<file path="src/rtl/servo_pkg.sv">
// Shared constants and state encodings for the remote servo command path.
// The duty defaults match the servo/PWM stage that consumes duty_cycle.
package servo_pkg;

  localparam logic [7:0] SYNC_BYTE    = 8'hA5;
  localparam int         DUTY_MIN_DEF = 2;
  localparam int         DUTY_MAX_DEF = 4;

  typedef enum logic [1:0] {SYNC, POS, CHK} parser_state_t;
  typedef enum logic [1:0] {IDLE, START, DATA, STOP} uart_state_t;

endpackage

</file>
<file path="src/rtl/uart_rx.sv">
// 8N1 UART receiver with a 2-flop input synchronizer.
// Emits a one-cycle byte strobe, or a one-cycle stop_err on a bad stop bit.
module uart_rx
  import servo_pkg::*;
#(
  parameter int CLK_FREQ = 25_000_000,
  parameter int BAUD     = 115_200
) (
  input  logic       clk,
  input  logic       rst,
  input  logic       rx,
  output logic [7:0] data,
  output logic       data_valid,
  output logic       stop_err
);

  localparam int CLKS_PER_BIT = CLK_FREQ / BAUD;
  localparam int CNT_W        = $clog2(CLKS_PER_BIT + 1);
  localparam logic [CNT_W-1:0] BIT_LAST  = CNT_W'(CLKS_PER_BIT - 1);
  localparam logic [CNT_W-1:0] HALF_LAST = CNT_W'(CLKS_PER_BIT / 2 - 1);

  uart_state_t      state_reg;
  logic [1:0]       sync_reg;
  logic             rx_prev_reg;
  logic [CNT_W-1:0] cnt_reg;
  logic [2:0]       bit_idx_reg;
  logic [7:0]       shift_reg;
  logic             wait_high_reg;
  logic             rx_s;

  assign rx_s = sync_reg[1];

  always_ff @(posedge clk) begin
    if (rst) begin
      sync_reg      <= 2'b11;
      rx_prev_reg   <= 1'b1;
      state_reg     <= IDLE;
      cnt_reg       <= '0;
      bit_idx_reg   <= '0;
      shift_reg     <= '0;
      wait_high_reg <= 1'b0;
      data          <= '0;
      data_valid    <= 1'b0;
      stop_err      <= 1'b0;
    end else begin
      sync_reg    <= {sync_reg[0], rx};
      rx_prev_reg <= rx_s;
      data_valid  <= 1'b0;
      stop_err    <= 1'b0;
      case (state_reg)
        IDLE: begin
          cnt_reg <= '0;
          if (rx_prev_reg && !rx_s) state_reg <= START;
        end
        START: begin
          if (cnt_reg == HALF_LAST) begin
            cnt_reg     <= '0;
            bit_idx_reg <= '0;
            state_reg   <= rx_s ? IDLE : DATA;
          end else begin
            cnt_reg <= cnt_reg + 1'b1;
          end
        end
        DATA: begin
          if (cnt_reg == BIT_LAST) begin
            cnt_reg     <= '0;
            shift_reg   <= {rx_s, shift_reg[7:1]};
            bit_idx_reg <= bit_idx_reg + 1'b1;
            if (bit_idx_reg == 3'd7) state_reg <= STOP;
          end else begin
            cnt_reg <= cnt_reg + 1'b1;
          end
        end
        STOP: begin
          // After a bad stop bit, hold here until the line returns high so a
          // break condition cannot be mistaken for a new start bit.
          if (wait_high_reg) begin
            if (rx_s) begin
              wait_high_reg <= 1'b0;
              state_reg     <= IDLE;
            end
          end else if (cnt_reg == BIT_LAST) begin
            cnt_reg <= '0;
            if (rx_s) begin
              data       <= shift_reg;
              data_valid <= 1'b1;
              state_reg  <= IDLE;
            end else begin
              stop_err      <= 1'b1;
              wait_high_reg <= 1'b1;
            end
          end else begin
            cnt_reg <= cnt_reg + 1'b1;
          end
        end
        default: state_reg <= IDLE;
      endcase
    end
  end

endmodule

</file>
<file path="src/rtl/servo_cmd_rx.sv">
// Remote servo command receiver: parses A5/P/~P packets from the UART and
// maps the position byte onto a duty value between DUTY_MIN and DUTY_MAX.
module servo_cmd_rx
  import servo_pkg::*;
#(
  parameter int CLK_FREQ       = 25_000_000,
  parameter int BAUD           = 115_200,
  parameter int DUTY_MIN       = DUTY_MIN_DEF,
  parameter int DUTY_MAX       = DUTY_MAX_DEF,
  parameter int DUTY_W         = 32,
  parameter int TIMEOUT_CYCLES = 50_000
) (
  input  logic              clk,
  input  logic              rst,
  input  logic              rx,
  output logic [DUTY_W-1:0] duty_cycle,
  output logic              duty_valid,
  output logic              frame_err,
  output logic [7:0]        position
);

  localparam int TMO_W = $clog2(TIMEOUT_CYCLES + 1);
  localparam int PW    = DUTY_W + 9;
  localparam logic [TMO_W-1:0] TMO_LAST = TMO_W'(TIMEOUT_CYCLES - 1);

  logic [7:0]        byte_data;
  logic              byte_valid;
  logic              stop_err;
  parser_state_t     state_reg;
  logic [7:0]        pos_cand_reg;
  logic [TMO_W-1:0]  tmo_cnt_reg;
  logic [PW-1:0]     scaled;
  logic [DUTY_W-1:0] commit_duty;

  uart_rx #(
    .CLK_FREQ(CLK_FREQ),
    .BAUD    (BAUD)
  ) u_uart (
    .clk       (clk),
    .rst       (rst),
    .rx        (rx),
    .data      (byte_data),
    .data_valid(byte_valid),
    .stop_err  (stop_err)
  );

  // Scale P by the span of duty values; the >>8 keeps the result <= DUTY_MAX.
  always_comb begin
    scaled      = (PW'(pos_cand_reg) * PW'(DUTY_MAX - DUTY_MIN + 1)) >> 8;
    commit_duty = DUTY_W'(scaled) + DUTY_W'(DUTY_MIN);
  end

  always_ff @(posedge clk) begin
    if (rst) begin
      state_reg    <= SYNC;
      pos_cand_reg <= '0;
      tmo_cnt_reg  <= '0;
      duty_cycle   <= DUTY_W'(DUTY_MIN);
      position     <= '0;
      duty_valid   <= 1'b0;
      frame_err    <= 1'b0;
    end else begin
      duty_valid <= 1'b0;
      frame_err  <= 1'b0;
      if (stop_err) begin
        frame_err   <= 1'b1;
        state_reg   <= SYNC;
        tmo_cnt_reg <= '0;
      end else if (byte_valid) begin
        tmo_cnt_reg <= '0;
        case (state_reg)
          SYNC: if (byte_data == SYNC_BYTE) state_reg <= POS;
          POS: begin
            pos_cand_reg <= byte_data;
            state_reg    <= CHK;
          end
          CHK: begin
            state_reg <= SYNC;
            if (byte_data == ~pos_cand_reg) begin
              duty_cycle <= commit_duty;
              position   <= pos_cand_reg;
              duty_valid <= 1'b1;
            end else begin
              frame_err <= 1'b1;
            end
          end
          default: state_reg <= SYNC;
        endcase
      end else if (state_reg != SYNC) begin
        if (tmo_cnt_reg == TMO_LAST) begin
          frame_err   <= 1'b1;
          state_reg   <= SYNC;
          tmo_cnt_reg <= '0;
        end else begin
          tmo_cnt_reg <= tmo_cnt_reg + 1'b1;
        end
      end else begin
        tmo_cnt_reg <= '0;
      end
    end
  end

endmodule

</file>
<file path="config.mk">
export PLATFORM = asap7
export DESIGN_NAME = servo_cmd_rx
export DESIGN_NICKNAME = d
export VERILOG_FILES = /design/src/rtl/servo_pkg.sv /design/src/rtl/uart_rx.sv /design/src/rtl/servo_cmd_rx.sv
export SDC_FILE = /design/constraint.sdc
export NUM_CORES = 1
export LEC_CHECK = 0
export BUFFER_PORTS_ARGS = -buffer_cell BUFx4_ASAP7_75t_R
export CORE_MARGIN = 1
export CORE_UTILIZATION = 50
export CORNER = WC
export DETAILED_ROUTE_END_ITERATION = 7
export GPL_ROUTABILITY_DRIVEN = 0
export PLACE_DENSITY = 0.67
export REMOVE_ABC_BUFFERS = 1
export SYNTH_ARGS = -nofsm -noshare
export SYNTH_HDL_FRONTEND = slang
export SYNTH_SLANG_ARGS = --single-unit
</file>
<file path="constraint.sdc">
# times in ps, capacitances in fF
create_clock -name clk -period 620 [get_ports clk]
set_input_delay 93 -clock clk [delete_from_list [all_inputs] [get_ports clk]]
set_output_delay 93 -clock clk [all_outputs]
set_load 5 [all_outputs]
</file>
==> flow_summary_export.csv, run 1 <==
group,metric,value,unit
setup_path,crit-reg2reg-capture,"u_uart.shift_reg[1]$_SDFFE_PP0P_",
floorplanning,fp.dieW,12.5,µm
clocking,cts_num_sinks,74,
clocking,cts_hold_buffers,0,
final_layout,areaGrowthSynthToFinish,1.32,%
final_layout,finalNetCount,421,
setup_path,setup.worst_path.end_class,"flop",
flow_run,max-cap-violations,0,
grt,gr-usage-all-layers,0.0641,
synth,distinct_cell_type_count_after_synthesis,33,
grt,grt_first_pass_wirelength,1.31,mm
power_and_ir_drop,seq_power_share,0.564,
setup_path,crit_path_start_kind,"flop",
grt,number_of_global_route_vias_before_repair,3035,
final_layout,antennaDiodeCount,0,
floorplanning,io_pins,45,
clocking,clk-insertion-delay-late,98,ps
sta,rsz0062_at_grt,"false",
synth,ys_warn_count,1,
power_and_ir_drop,vdd.ir_drop.worst,1.21,mV
hold_path,min-delay-path-class,"in -> reg",
synth,netlist_area,55.2,µm²
sta,max_slew_margin,0.308,
clocking,clk_pin_slew_worst_paths,56,ps
setup_path,path_delay_family,"simple AND/OR/NAND/NOR gates",
floorplanning,rows,38,
route,viasPerCell,6.31,
power_and_ir_drop,p_leak,0.734,µW
synth,netlist_instances,445,
setup_path,critical_path_arrival,575,ps
sta,setup_skew_after_layout,10.2,ps
synth,ys_seq_area_frac,0.391,
setup_path,required_arrival_time_at_the_worst_endpoint,693,ps
floorplanning,core-area,107,µm²
grt,grt-ovfl-total,0,
clocking,cts_made_buffers,9,
route,detailroute.wirelength.m3,347,µm
sta,final_max_slew_viol_count,0,
sta,worst_slack,118,ps
power_and_ir_drop,intPower,151,µW
setup_path,critical_path_depth,4,
power_and_ir_drop,netSwitchingPower,45.3,µW
route,wl_m2,328,µm
clocking,ctsHtreeMaxLevel,3,
clocking,ctsResizeCount,0,
clocking,max-clock-path-buffers,2,
route,vias,3147,
sta,final_hold_viol_count,0,
route,totalWireLength,762,µm
sta,period_share,0.810,
grt,pin_count_of_the_biggest_net_entering_global_routing,43,
clocking,cts_tree,"built",
setup_path,ff2ff_path_depth,4,
place,post-dp-hpwl,550,µm
setup_path,cell_type_of_the_slowest_stage_on_the_worst_timing_path,"DFFHQNx1_ASAP7_75t_R",
clocking,ctsRootBufferMaster,"BUFx2_ASAP7_75t_R",
sta,tightestPinTransition,221,ps
route,wl_m4,54,µm
power_and_ir_drop,power.clock.fraction,0.393,
route,drt_pre_antenna_iters,3,
setup_path,ff2ff_setup_slack,118,ps
setup_path,worst_setup_path_endpoint,"u_uart.shift_reg[1]$_SDFFE_PP0P_",
final_layout,post_route_cells_drive_above_1_share,0.307,
power_and_ir_drop,total_power,197,µW
place,dp_worst_setup_slack,130,ps
floorplanning,area_of_the_die,157,µm²
power_and_ir_drop,power_switching_share,0.230,
setup_path,timing.critical_path.fanout_max,17,
outcome,run_status,"completed",
setup_path,cp-startpoint,"u_uart.state_reg[1]$_SDFFE_PP0P_",
route,drt_first_iter_violations,109,
power_and_ir_drop,power-per-cell-area,3520,nW/µm²
route,drc,0,
sta,max_freq,1.99,GHz
setup_path,cp_num_buf_inv,1,
setup_path,crit_type,"reg -> reg",
synth,postSynthRegisterBits,74,
setup_path,rr_startpoint,"u_uart.state_reg[1]$_SDFFE_PP0P_",
route,remaining_number_of_nets_flagged_by_the_antenna_check_after_routing,0,
final_layout,fillerInstances,564,
power_and_ir_drop,share_comb_of_total_power,0.044,
sta,final_total_negative_setup_slack,0,ps
setup_path,worstPathCellList,"INVx1 > AND2x2 > AND3x1 > OA211x2",
sta,time_the_worst_path_needs_with_i_o_delays_and_setup,502,ps
synth,synth.avg_cell_area,0.124,µm²
floorplanning,start_util,0.514,
place,io_buf_count,15,
clocking,post-cts-setup-buffers,0,
final_layout,largest_register_ffs,16,
sta,final-setup-viol-count,0,
floorplanning,die_height,12.5,µm
route,detail_route.wl_per_cell,1.53,µm
setup_path,critical_path.max_stage_delay,143,ps
-- routing by layer --
layer  vias to the layer above  part of all wire  GRT usage
M7                           -                 0          0
M6                           0                 0          0
M5                           0             0.042     0.0302
M4                          33             0.071     0.0227
M3                          99              0.46      0.117
M2                        1661              0.43      0.147
M1                        1354                 -          -
-- worst min path at each step --
stage	start	endpoint	slack, ps	cells past startpoint
after floorplan	u_uart.sync_reg[0]$_SDFF_PP1_	u_uart.sync_reg[1]$_SDFF_PP1_	67	1
after global placement	u_uart.sync_reg[0]$_SDFF_PP1_	u_uart.sync_reg[1]$_SDFF_PP1_	68	1
after detailed placement	u_uart.sync_reg[0]$_SDFF_PP1_	u_uart.sync_reg[1]$_SDFF_PP1_	68	1
after CTS	rst	u_uart.bit_idx_reg[0]$_SDFFE_PP0P_	19	2
after global routing	rst	u_uart.bit_idx_reg[0]$_SDFFE_PP0P_	14	2
final	rst	u_uart.bit_idx_reg[0]$_SDFFE_PP0P_	25	2
-- synthesized netlist by cell type, drive strengths merged --
master | count | share of area
OA21 | 13 | 0.024
AOI21 | 4 | 0.0084
OR4 | 7 | 0.013
AOI211 | 1 | 0.0032
OR2 | 6 | 0.0095
NOR3 | 2 | 0.0058
XOR2 | 11 | 0.032
OAI21 | 7 | 0.015
NOR2 | 4 | 0.0063
AOI22 | 1 | 0.0026
OA211 | 40 | 0.084
XNOR2 | 3 | 0.0087
AND5 | 3 | 0.013
AO221 | 3 | 0.0079
NAND2 | 55 | 0.087
AOI221 | 2 | 0.0074
OR3 | 13 | 0.021
DFFHQN | 74 | 0.39
INV | 47 | 0.037
AO21 | 7 | 0.011
BUF | 83 | 0.11
OR5 | 6 | 0.013
AND3 | 22 | 0.035
AO22 | 1 | 0.0024
TIELO | 1 | 0.00079
AND2 | 19 | 0.030
AND4 | 10 | 0.019
-- area by class of cell --
| class | instances | area (µm²) | area share |
|---|---|---|---|
| Clock buffer | 14 | 1.69 | 0.0302 |
| Sequential cell | 74 | 21.6 | 0.386 |
| Tie cell | 29 | 1.27 | 0.0227 |
| Multi-Input combinational cell | 240 | 25.3 | 0.453 |
| Timing Repair Buffer | 17 | 1.68 | 0.0300 |
| Clock inverter | 2 | 0.146 | 0.00260 |
| Tap cell | 76 | 2.22 | 0.0396 |
| Inverter | 47 | 2.06 | 0.0367 |
-- metrics by stage --
stage | hold WS (ps) | area, µm² | util | instances
after global routing | 13.7 | 56.0 | 0.521 | 499
after global placement | 68.0 | 54.1 | 0.504 | 483
final | 25.1 | 56.0 | 0.521 | 499
after floorplan | 67.4 | 50.2 | - | 390
after detailed placement | 68.0 | 54.1 | 0.504 | 483
after CTS | 19.2 | 56.0 | 0.521 | 499
-- cells in the final DEF, fill, tap and decap left out, types with 4 or more instances in the layout --
master | netlist | routed
BUFx4_ASAP7_75t_R | 0 | 15
XOR2x2_ASAP7_75t_R | 11 | 11
AO21x1_ASAP7_75t_R | 7 | 7
OR5x1_ASAP7_75t_R | 5 | 5
BUFx2_ASAP7_75t_R | 79 | 12
AOI21x1_ASAP7_75t_R | 4 | 4
NOR2x1_ASAP7_75t_R | 4 | 4
OAI21x1_ASAP7_75t_R | 7 | 7
OR2x2_ASAP7_75t_R | 6 | 6
AND3x1_ASAP7_75t_R | 22 | 22
OA211x2_ASAP7_75t_R | 40 | 40
DFFHQNx1_ASAP7_75t_R | 74 | 74
OA21x2_ASAP7_75t_R | 13 | 13
NAND2x1_ASAP7_75t_R | 55 | 55
INVx1_ASAP7_75t_R | 47 | 47
AND2x2_ASAP7_75t_R | 19 | 19
TIELOx1_ASAP7_75t_R | 1 | 29
OR3x1_ASAP7_75t_R | 13 | 13
AND4x1_ASAP7_75t_R | 9 | 9
OR4x1_ASAP7_75t_R | 6 | 6
-- power groups by stage --
stage	Clock, µW	Combinational [µW]	Sequential, µW
4_1_cts	78.6	8.50	111
3_3_place_gp	0	8.47	116
3_5_place_dp	0	8.48	116
6_report	77.4	8.60	111
2_1_floorplan	0	7.14	116
5_1_grt	82.6	8.97	111
-- cell families (layout without fill, tap and decap cells) --
family,Yosys count,count (layout),share of synthesized area
AND/OR/NAND/NOR,147,147,0.252
buffers and inverters,130,80,0.150
AO/OA/AOI/OAI,79,79,0.166
flip-flops,74,74,0.391
XOR/XNOR,14,14,0.0406
other,1,29,0.000792
No activity file was read; power rests on OpenSTA's default activity.
==> run 2: changes to the inputs <==
- PLACE_DENSITY: 0.67 -> 0.7
- clock period: 620 -> 440 ps (I/O delays scaled with it)
==> run 2 against run 1 <==
Wire length grew 6.0%. Die area did not move. Global-route usage up 0.24 points.
==> flow_summary_export.csv, run 2 (synthesis gave the netlist of run 1 again) <==
group,metric,value,unit
outcome,run_status,"completed",
setup_path,critical_path_arrival,508,ps
floorplanning,rows,38,
hold_path,worst_hold_path_cells,3,
power_and_ir_drop,share_comb_of_total_power,0.046,
setup_path,timing.critical_path.fanout_max,5,
route,drt_pre_antenna_iters,4,
clocking,cts_tree,"built",
route,drc,0,
final_layout,fillerInstances,581,
sta,max_freq,2.33,GHz
place,io_buf_count,15,
final_layout,antennaDiodeCount,0,
route,remaining_number_of_nets_flagged_by_the_antenna_check_after_routing,0,
hold_path,min-delay-path-class,"in -> reg",
final_layout,mostFrequentLayoutCell,"DFFHQNx1_ASAP7_75t_R",
final_layout,layout.cells.most_common_list,"DFFHQNx1_ASAP7_75t_R, NAND2x1_ASAP7_75t_R, INVx1_ASAP7_75t_R",
floorplanning,area_of_the_die,157,µm²
floorplanning,fp.dieW,12.5,µm
power_and_ir_drop,power.clock.fraction,0.367,
sta,tightestPinTransition,214,ps
clocking,ctsResizeCount,0,
sta,setup_skew_after_layout,9.49,ps
grt,grt-ovfl-total,0,
floorplanning,core-area,107,µm²
final_layout,largest_register_ffs,16,
clocking,ctsRootBufferMaster,"BUFx2_ASAP7_75t_R",
floorplanning,io_pins,45,
setup_path,rr_startpoint,"tmo_cnt_reg[3]$_SDFF_PP0_",
power_and_ir_drop,netSwitchingPower,63.9,µW
setup_path,critical_path.max_stage_delay,93,ps
clocking,clk_pin_slew_worst_paths,59,ps
grt,pin_count_of_the_biggest_net_entering_global_routing,43,
sta,time_the_worst_path_needs_with_i_o_delays_and_setup,429,ps
power_and_ir_drop,power_switching_share,0.239,
power_and_ir_drop,vdd.ir_drop.worst,1.87,mV
clocking,cts_made_buffers,9,
sta,final_hold_viol_count,0,
setup_path,ff2ff_setup_slack,11,ps
route,viasPerCell,6.32,
clocking,max-clock-path-buffers,2,
setup_path,crit_type,"reg -> reg",
hold_path,hp-start,"rst",
route,detail_route.wl_per_cell,1.51,µm
final_layout,finalNetCount,458,
grt,number_of_global_route_vias_before_repair,3196,
setup_path,worstPathCellList,"OR5x2 > OR5x1 > OR3x1 > XOR2x2 > AND2x2",
sta,final-setup-viol-count,0,
grt,gr-usage-all-layers,0.0665,
sta,max_slew_margin,0.333,
sta,final_total_negative_setup_slack,0,ps
route,vias,3389,
setup_path,crit_path_start_kind,"flop",
grt,grt_first_pass_wirelength,1.36,mm
setup_path,setup.worst_path.end_class,"flop",
power_and_ir_drop,seq_power_share,0.586,
sta,period_share,0.975,
setup_path,ff2ff_path_depth,5,
setup_path,cp_num_buf_inv,0,
clocking,clk-insertion-delay-late,98,ps
setup_path,cell_type_of_the_slowest_stage_on_the_worst_timing_path,"OR5x1_ASAP7_75t_R",
power_and_ir_drop,intPower,202,µW
power_and_ir_drop,power-per-cell-area,4550,nW/µm²
final_layout,post_route_cells_drive_above_1_share,0.363,
flow_run,max-cap-violations,0,
sta,fin_hold_ws,29.7,ps
sta,rsz0062_at_grt,"false",
power_and_ir_drop,p_leak,0.802,µW
clocking,ctsHtreeMaxLevel,3,
hold_path,hold_end,"frame_err$_SDFF_PP0_",
final_layout,areaGrowthSynthToFinish,6.12,%
setup_path,required_arrival_time_at_the_worst_endpoint,519,ps
clocking,cts_num_sinks,74,
floorplanning,die_height,12.5,µm
place,post-dp-hpwl,584,µm
floorplanning,start_util,0.514,
sta,final_max_slew_viol_count,0,
route,totalWireLength,808,µm
setup_path,crit-reg2reg-capture,"tmo_cnt_reg[15]$_SDFF_PP0_",
route,drt_first_iter_violations,105,
setup_path,path_delay_family,"simple AND/OR/NAND/NOR gates",
run 2: repair_timing:
item / 4_1_cts / 5_1_grt
hold buffers: 0 / 1
endpoints found under the hold margin: 0 / 1
setup buffers: 0 / 4
setup endpoints to repair: 0 / 2
run 2: routing by layer:
layer / vias to the layer above / share of wire / wire [µm] / global-route usage
M1: 1428 / - / - / -
M2: 1811 / 0.41 / 328 / 0.148
M3: 126 / 0.48 / 384 / 0.125
M4: 24 / 0.090 / 73 / 0.0313
M5: 0 / 0.026 / 21 / 0.0221
M6: 0 / 0 / 0 / 0
M7: - / 0 / 0 / 0
run 2: how the worst max path moves through the flow:
stage	from	end	cells past startpoint
2_1_floorplan	tmo_cnt_reg[0]$_SDFF_PP0_	tmo_cnt_reg[15]$_SDFF_PP0_	5
4_1_cts	tmo_cnt_reg[4]$_SDFF_PP0_	tmo_cnt_reg[15]$_SDFF_PP0_	5
6_report	tmo_cnt_reg[3]$_SDFF_PP0_	tmo_cnt_reg[15]$_SDFF_PP0_	5
5_1_grt	tmo_cnt_reg[4]$_SDFF_PP0_	tmo_cnt_reg[15]$_SDFF_PP0_	5
3_3_place_gp	tmo_cnt_reg[4]$_SDFF_PP0_	tmo_cnt_reg[15]$_SDFF_PP0_	5
3_5_place_dp	tmo_cnt_reg[4]$_SDFF_PP0_	tmo_cnt_reg[15]$_SDFF_PP0_	5
run 2: layout make-up:
type                       instances  area [µm²]  area share
multi-input combinational        240        25.3       0.432
sequential                        74        21.6       0.368
timing repair buffer              54        4.55      0.0776
tap                               76        2.22      0.0378
inverter                          47        2.06      0.0351
clock buffer                      13        1.40      0.0239
tie                               29        1.27      0.0216
clock inverter                     3       0.219     0.00373
run 2: worst min-delay path: cells and delay by family:
kind	cells	cell delay, ps
AOI/OAI and AO/OA	1	19
buffers and inverters	2	72
run 2: power groups by stage:
stage	clock (µW)	combinational [µW]	sequential [µW]
after CTS	100	12.1	157
final	98.0	12.4	156
after global placement	0	12.1	163
after detailed placement	0	12.1	163
after floorplan	0	9.88	164
after global routing	105	13.0	157
run 2: per-stage QoR:
stage / setup WS, ps / total power [µW] / std cells / instance area (µm²) / utilization
2_1_floorplan: -26.9 / 174 / 390 / 50.2 / -
3_3_place_gp: 18.9 / 175 / 515 / 56.6 / 0.526
3_5_place_dp: 15.4 / 175 / 515 / 56.6 / 0.526
4_1_cts: 6.14 / 269 / 531 / 58.2 / 0.541
5_1_grt: 0.445 / 274 / 536 / 58.6 / 0.545
6_report: 11.0 / 267 / 536 / 58.6 / 0.545
==> run 3: changes to the inputs <==
- ABC_AREA: default -> 1
- PLACE_DENSITY: 0.7 -> 0.69
- RECOVER_POWER: default -> 25
==> run 3 against run 2 <==
Clock power is 22% higher. Cell count is 11% higher. Combinational power is 88% higher. Synthesized cell count is 12% higher. Critical endpoint is now u_uart.data[4]$_SDFFE_PP0P_. Critical path depth stayed put. Wire length is 5.8% higher. Maximum frequency is 8.2% higher. Highest routed layer unchanged. Hold slack worse by 13 ps. Final area is 13% higher.
==> flow_summary_export.csv, run 3 <==
group,metric,value,unit
outcome,run_status,"completed",
route,detail_route.wl_per_cell,1.44,µm
setup_path,rr_startpoint,"u_uart.state_reg[0]$_SDFFE_PP0P_",
route,wl_m4,44,µm
setup_path,path_delay_family,"flip-flops",
floorplanning,die_height,13.2,µm
flow_run,max-cap-violations,0,
clocking,ctsHtreeMaxLevel,3,
synth,netlist_area,63.1,µm²
route,totalWireLength,855,µm
sta,tightestPinTransition,210,ps
clocking,cts_made_buffers,9,
sta,max_slew_margin,0.345,
route,drt_pre_antenna_iters,3,
synth,ys_seq_area_frac,0.342,
final_layout,antennaDiodeCount,0,
setup_path,crit_type,"reg -> reg",
synth,synth.area.top_cells,"DFFHQNx1_ASAP7_75t_R, AOI21x1_ASAP7_75t_R, NOR2x1_ASAP7_75t_R, NAND2x1_ASAP7_75t_R, INVx1_ASAP7_75t_R",
power_and_ir_drop,power.clock.fraction,0.396,
setup_path,setup.worst_path.end_class,"flop",
setup_path,crit_path_start_kind,"flop",
synth,most_instantiated_flip_flop_cell_in_the_synthesis_netlist,"DFFHQNx1_ASAP7_75t_R",
final_layout,layout.cells.most_common_list,"DFFHQNx1_ASAP7_75t_R, INVx1_ASAP7_75t_R, NOR2x1_ASAP7_75t_R",
sta,final_max_slew_viol_count,0,
setup_path,cp_num_buf_inv,1,
clocking,cts_tree,"built",
final_layout,post_route_cells_drive_above_1_share,0.262,
floorplanning,io_pins,45,
setup_path,worstPathCellList,"INVx3 > NAND2x2 > NOR2x1 > NAND3x2 > OA21x2",
final_layout,finalNetCount,510,
sta,final-setup-viol-count,0,
clocking,ctsResizeCount,0,
clocking,ctsRootBufferMaster,"BUFx4_ASAP7_75t_R",
synth,synth.cells.most_frequent,"DFFHQNx1_ASAP7_75t_R, INVx1_ASAP7_75t_R, NOR2x1_ASAP7_75t_R, AOI21x1_ASAP7_75t_R, NAND2x1_ASAP7_75t_R",
place,io_buf_count,15,
synth,synth.avg_cell_area,0.127,µm²
power_and_ir_drop,share_comb_of_total_power,0.077,
power_and_ir_drop,intPower,229,µW
route,detailroute.wirelength.m3,419,µm
floorplanning,start_util,0.510,
route,drc,0,
setup_path,timing.critical_path.fanout_max,17,
power_and_ir_drop,seq_power_share,0.527,
route,drt_first_iter_violations,83,
synth,synth_most_common_cell,"DFFHQNx1_ASAP7_75t_R",
setup_path,critical_path_arrival,469,ps
sta,final_hold_viol_count,0,
clocking,clk-insertion-delay-late,93,ps
sta,period_share,0.901,
power_and_ir_drop,power_switching_share,0.243,
synth,ys_warn_count,1,
clocking,max-clock-path-buffers,2,
floorplanning,core-area,124,µm²
route,remaining_number_of_nets_flagged_by_the_antenna_check_after_routing,0,
route,topRoutingLayerUsed,"M5",
setup_path,cp-startpoint,"u_uart.state_reg[0]$_SDFFE_PP0P_",
clocking,cts_hold_buffers,0,
floorplanning,area_of_the_die,175,µm²
setup_path,critical_path.max_stage_delay,142,ps
sta,rsz0062_at_grt,"false",
grt,grt_first_pass_wirelength,1.49,mm
route,vias,3589,
final_layout,post_layout_nonfiller_instances,594,
synth,async_flop_share,0,
power_and_ir_drop,vdd.ir_drop.worst,3.43,mV
hold_path,min-delay-path-class,"in -> reg",
clocking,post-cts-setup-buffers,0,
sta,max_freq,2.52,GHz
synth,synthDominantCellAreaShare,0.342,
grt,grt-ovfl-total,0,
grt,gr-usage-all-layers,0.0633,
final_layout,largest_register_ffs,16,
sta,setup_skew_after_layout,6.38,ps
route,wl_m2,368,µm
sta,time_the_worst_path_needs_with_i_o_delays_and_setup,396,ps
synth,netlist_instances,497,
synth,postSynthRegisterBits,74,
setup_path,required_arrival_time_at_the_worst_endpoint,513,ps
place,post-dp-hpwl,662,µm
floorplanning,fp.dieW,13.2,µm
power_and_ir_drop,netSwitchingPower,73.6,µW
grt,pin_count_of_the_biggest_net_entering_global_routing,24,
synth,yosysTopAreaCell,"DFFHQNx1_ASAP7_75t_R",
clocking,cts_num_sinks,74,
setup_path,cell_type_of_the_slowest_stage_on_the_worst_timing_path,"DFFHQNx1_ASAP7_75t_R",
final_layout,mostFrequentLayoutCell,"DFFHQNx1_ASAP7_75t_R",
clocking,clk_pin_slew_worst_paths,36,ps
grt,number_of_global_route_vias_before_repair,3469,
sta,final_total_negative_setup_slack,0,ps
place,placedCellCount,578,
power_and_ir_drop,power-per-cell-area,4590,nW/µm²
power_and_ir_drop,p_leak,0.836,µW
synth,distinct_cell_type_count_after_synthesis,37,
floorplanning,rows,41,
route,viasPerCell,6.04,
final_layout,areaGrowthSynthToFinish,4.74,%
hold_path,hp-start,"rx",
-- run 3: power groups by stage --
stage | sequential, µW | combinational, µW | clock, µW
global placement | 166 | 23.2 | 0
global route | 160 | 24.7 | 127
detailed placement | 166 | 23.2 | 0
CTS | 160 | 23.2 | 122
floorplan | 166 | 19.7 | 0
finish | 160 | 23.3 | 120
-- run 3: final cells by class --
cell class	instances	area, µm²
fill	667	57.6
multi-input combinational	294	33.0
sequential	74	21.6
inverter	75	3.62
tap	82	2.39
timing repair buffer	24	2.16
clock buffer	15	1.97
tie	29	1.27
clock inverter	1	0.102
-- run 3: worst register-to-register path: cells and delay by family (launching register included) --
| family | cells | stage delay, ps |
|---|---|---|
| flops | 1 | 142 |
| simple gates | 3 | 137 |
| compound gates | 1 | 57 |
| buf+inv | 1 | 41 |
-- run 3: kinds of logic (layout without fill, tap and decap cells) --
kind of cell,count (synthesis),after routing,synth area share
compound gates,111,111,0.198
other cells,1,29,0.000693
simple gates,169,169,0.291
buf+inv,128,115,0.132
flops,74,74,0.342
xor+xnor,14,14,0.0358
-- run 3: stage by stage --
step / util / hold WS (ps) / setup WS, ps / cell area, µm² / total power, µW
6_report: 0.534 / 16.5 / 43.7 / 66.1 / 303
3_5_place_dp: 0.519 / 68.4 / 47.1 / 64.2 / 190
4_1_cts: 0.536 / 11.9 / 44.1 / 66.3 / 305
3_3_place_gp: 0.519 / 68.7 / 55.7 / 64.2 / 189
5_1_grt: 0.534 / 7.78 / 27.5 / 66.1 / 311
2_1_floorplan: - / 57.3 / 67.0 / 59.6 / 186
-- run 3: routing by layer --
| metal | vias to the layer above | GRT usage |
|---|---|---|
| M1 | 1532 | - |
| M4 | 30 | 0.0286 |
| M2 | 1935 | 0.141 |
| M6 | 0 | 0 |
| M7 | - | 0 |
| M5 | 0 | 0.0172 |
| M3 | 92 | 0.124 |
-- run 3: path summary, 6_finish.rpt --
path	to	cells past startpoint	slack, ps
setup reg to reg	u_uart.data[4]$_SDFFE_PP0P_	5	44
setup / recovery	u_uart.data[4]$_SDFFE_PP0P_	5	44
hold / removal	u_uart.sync_reg[0]$_SDFF_PP1_	2	17
hold reg to reg	u_uart.sync_reg[1]$_SDFF_PP1_	1	68
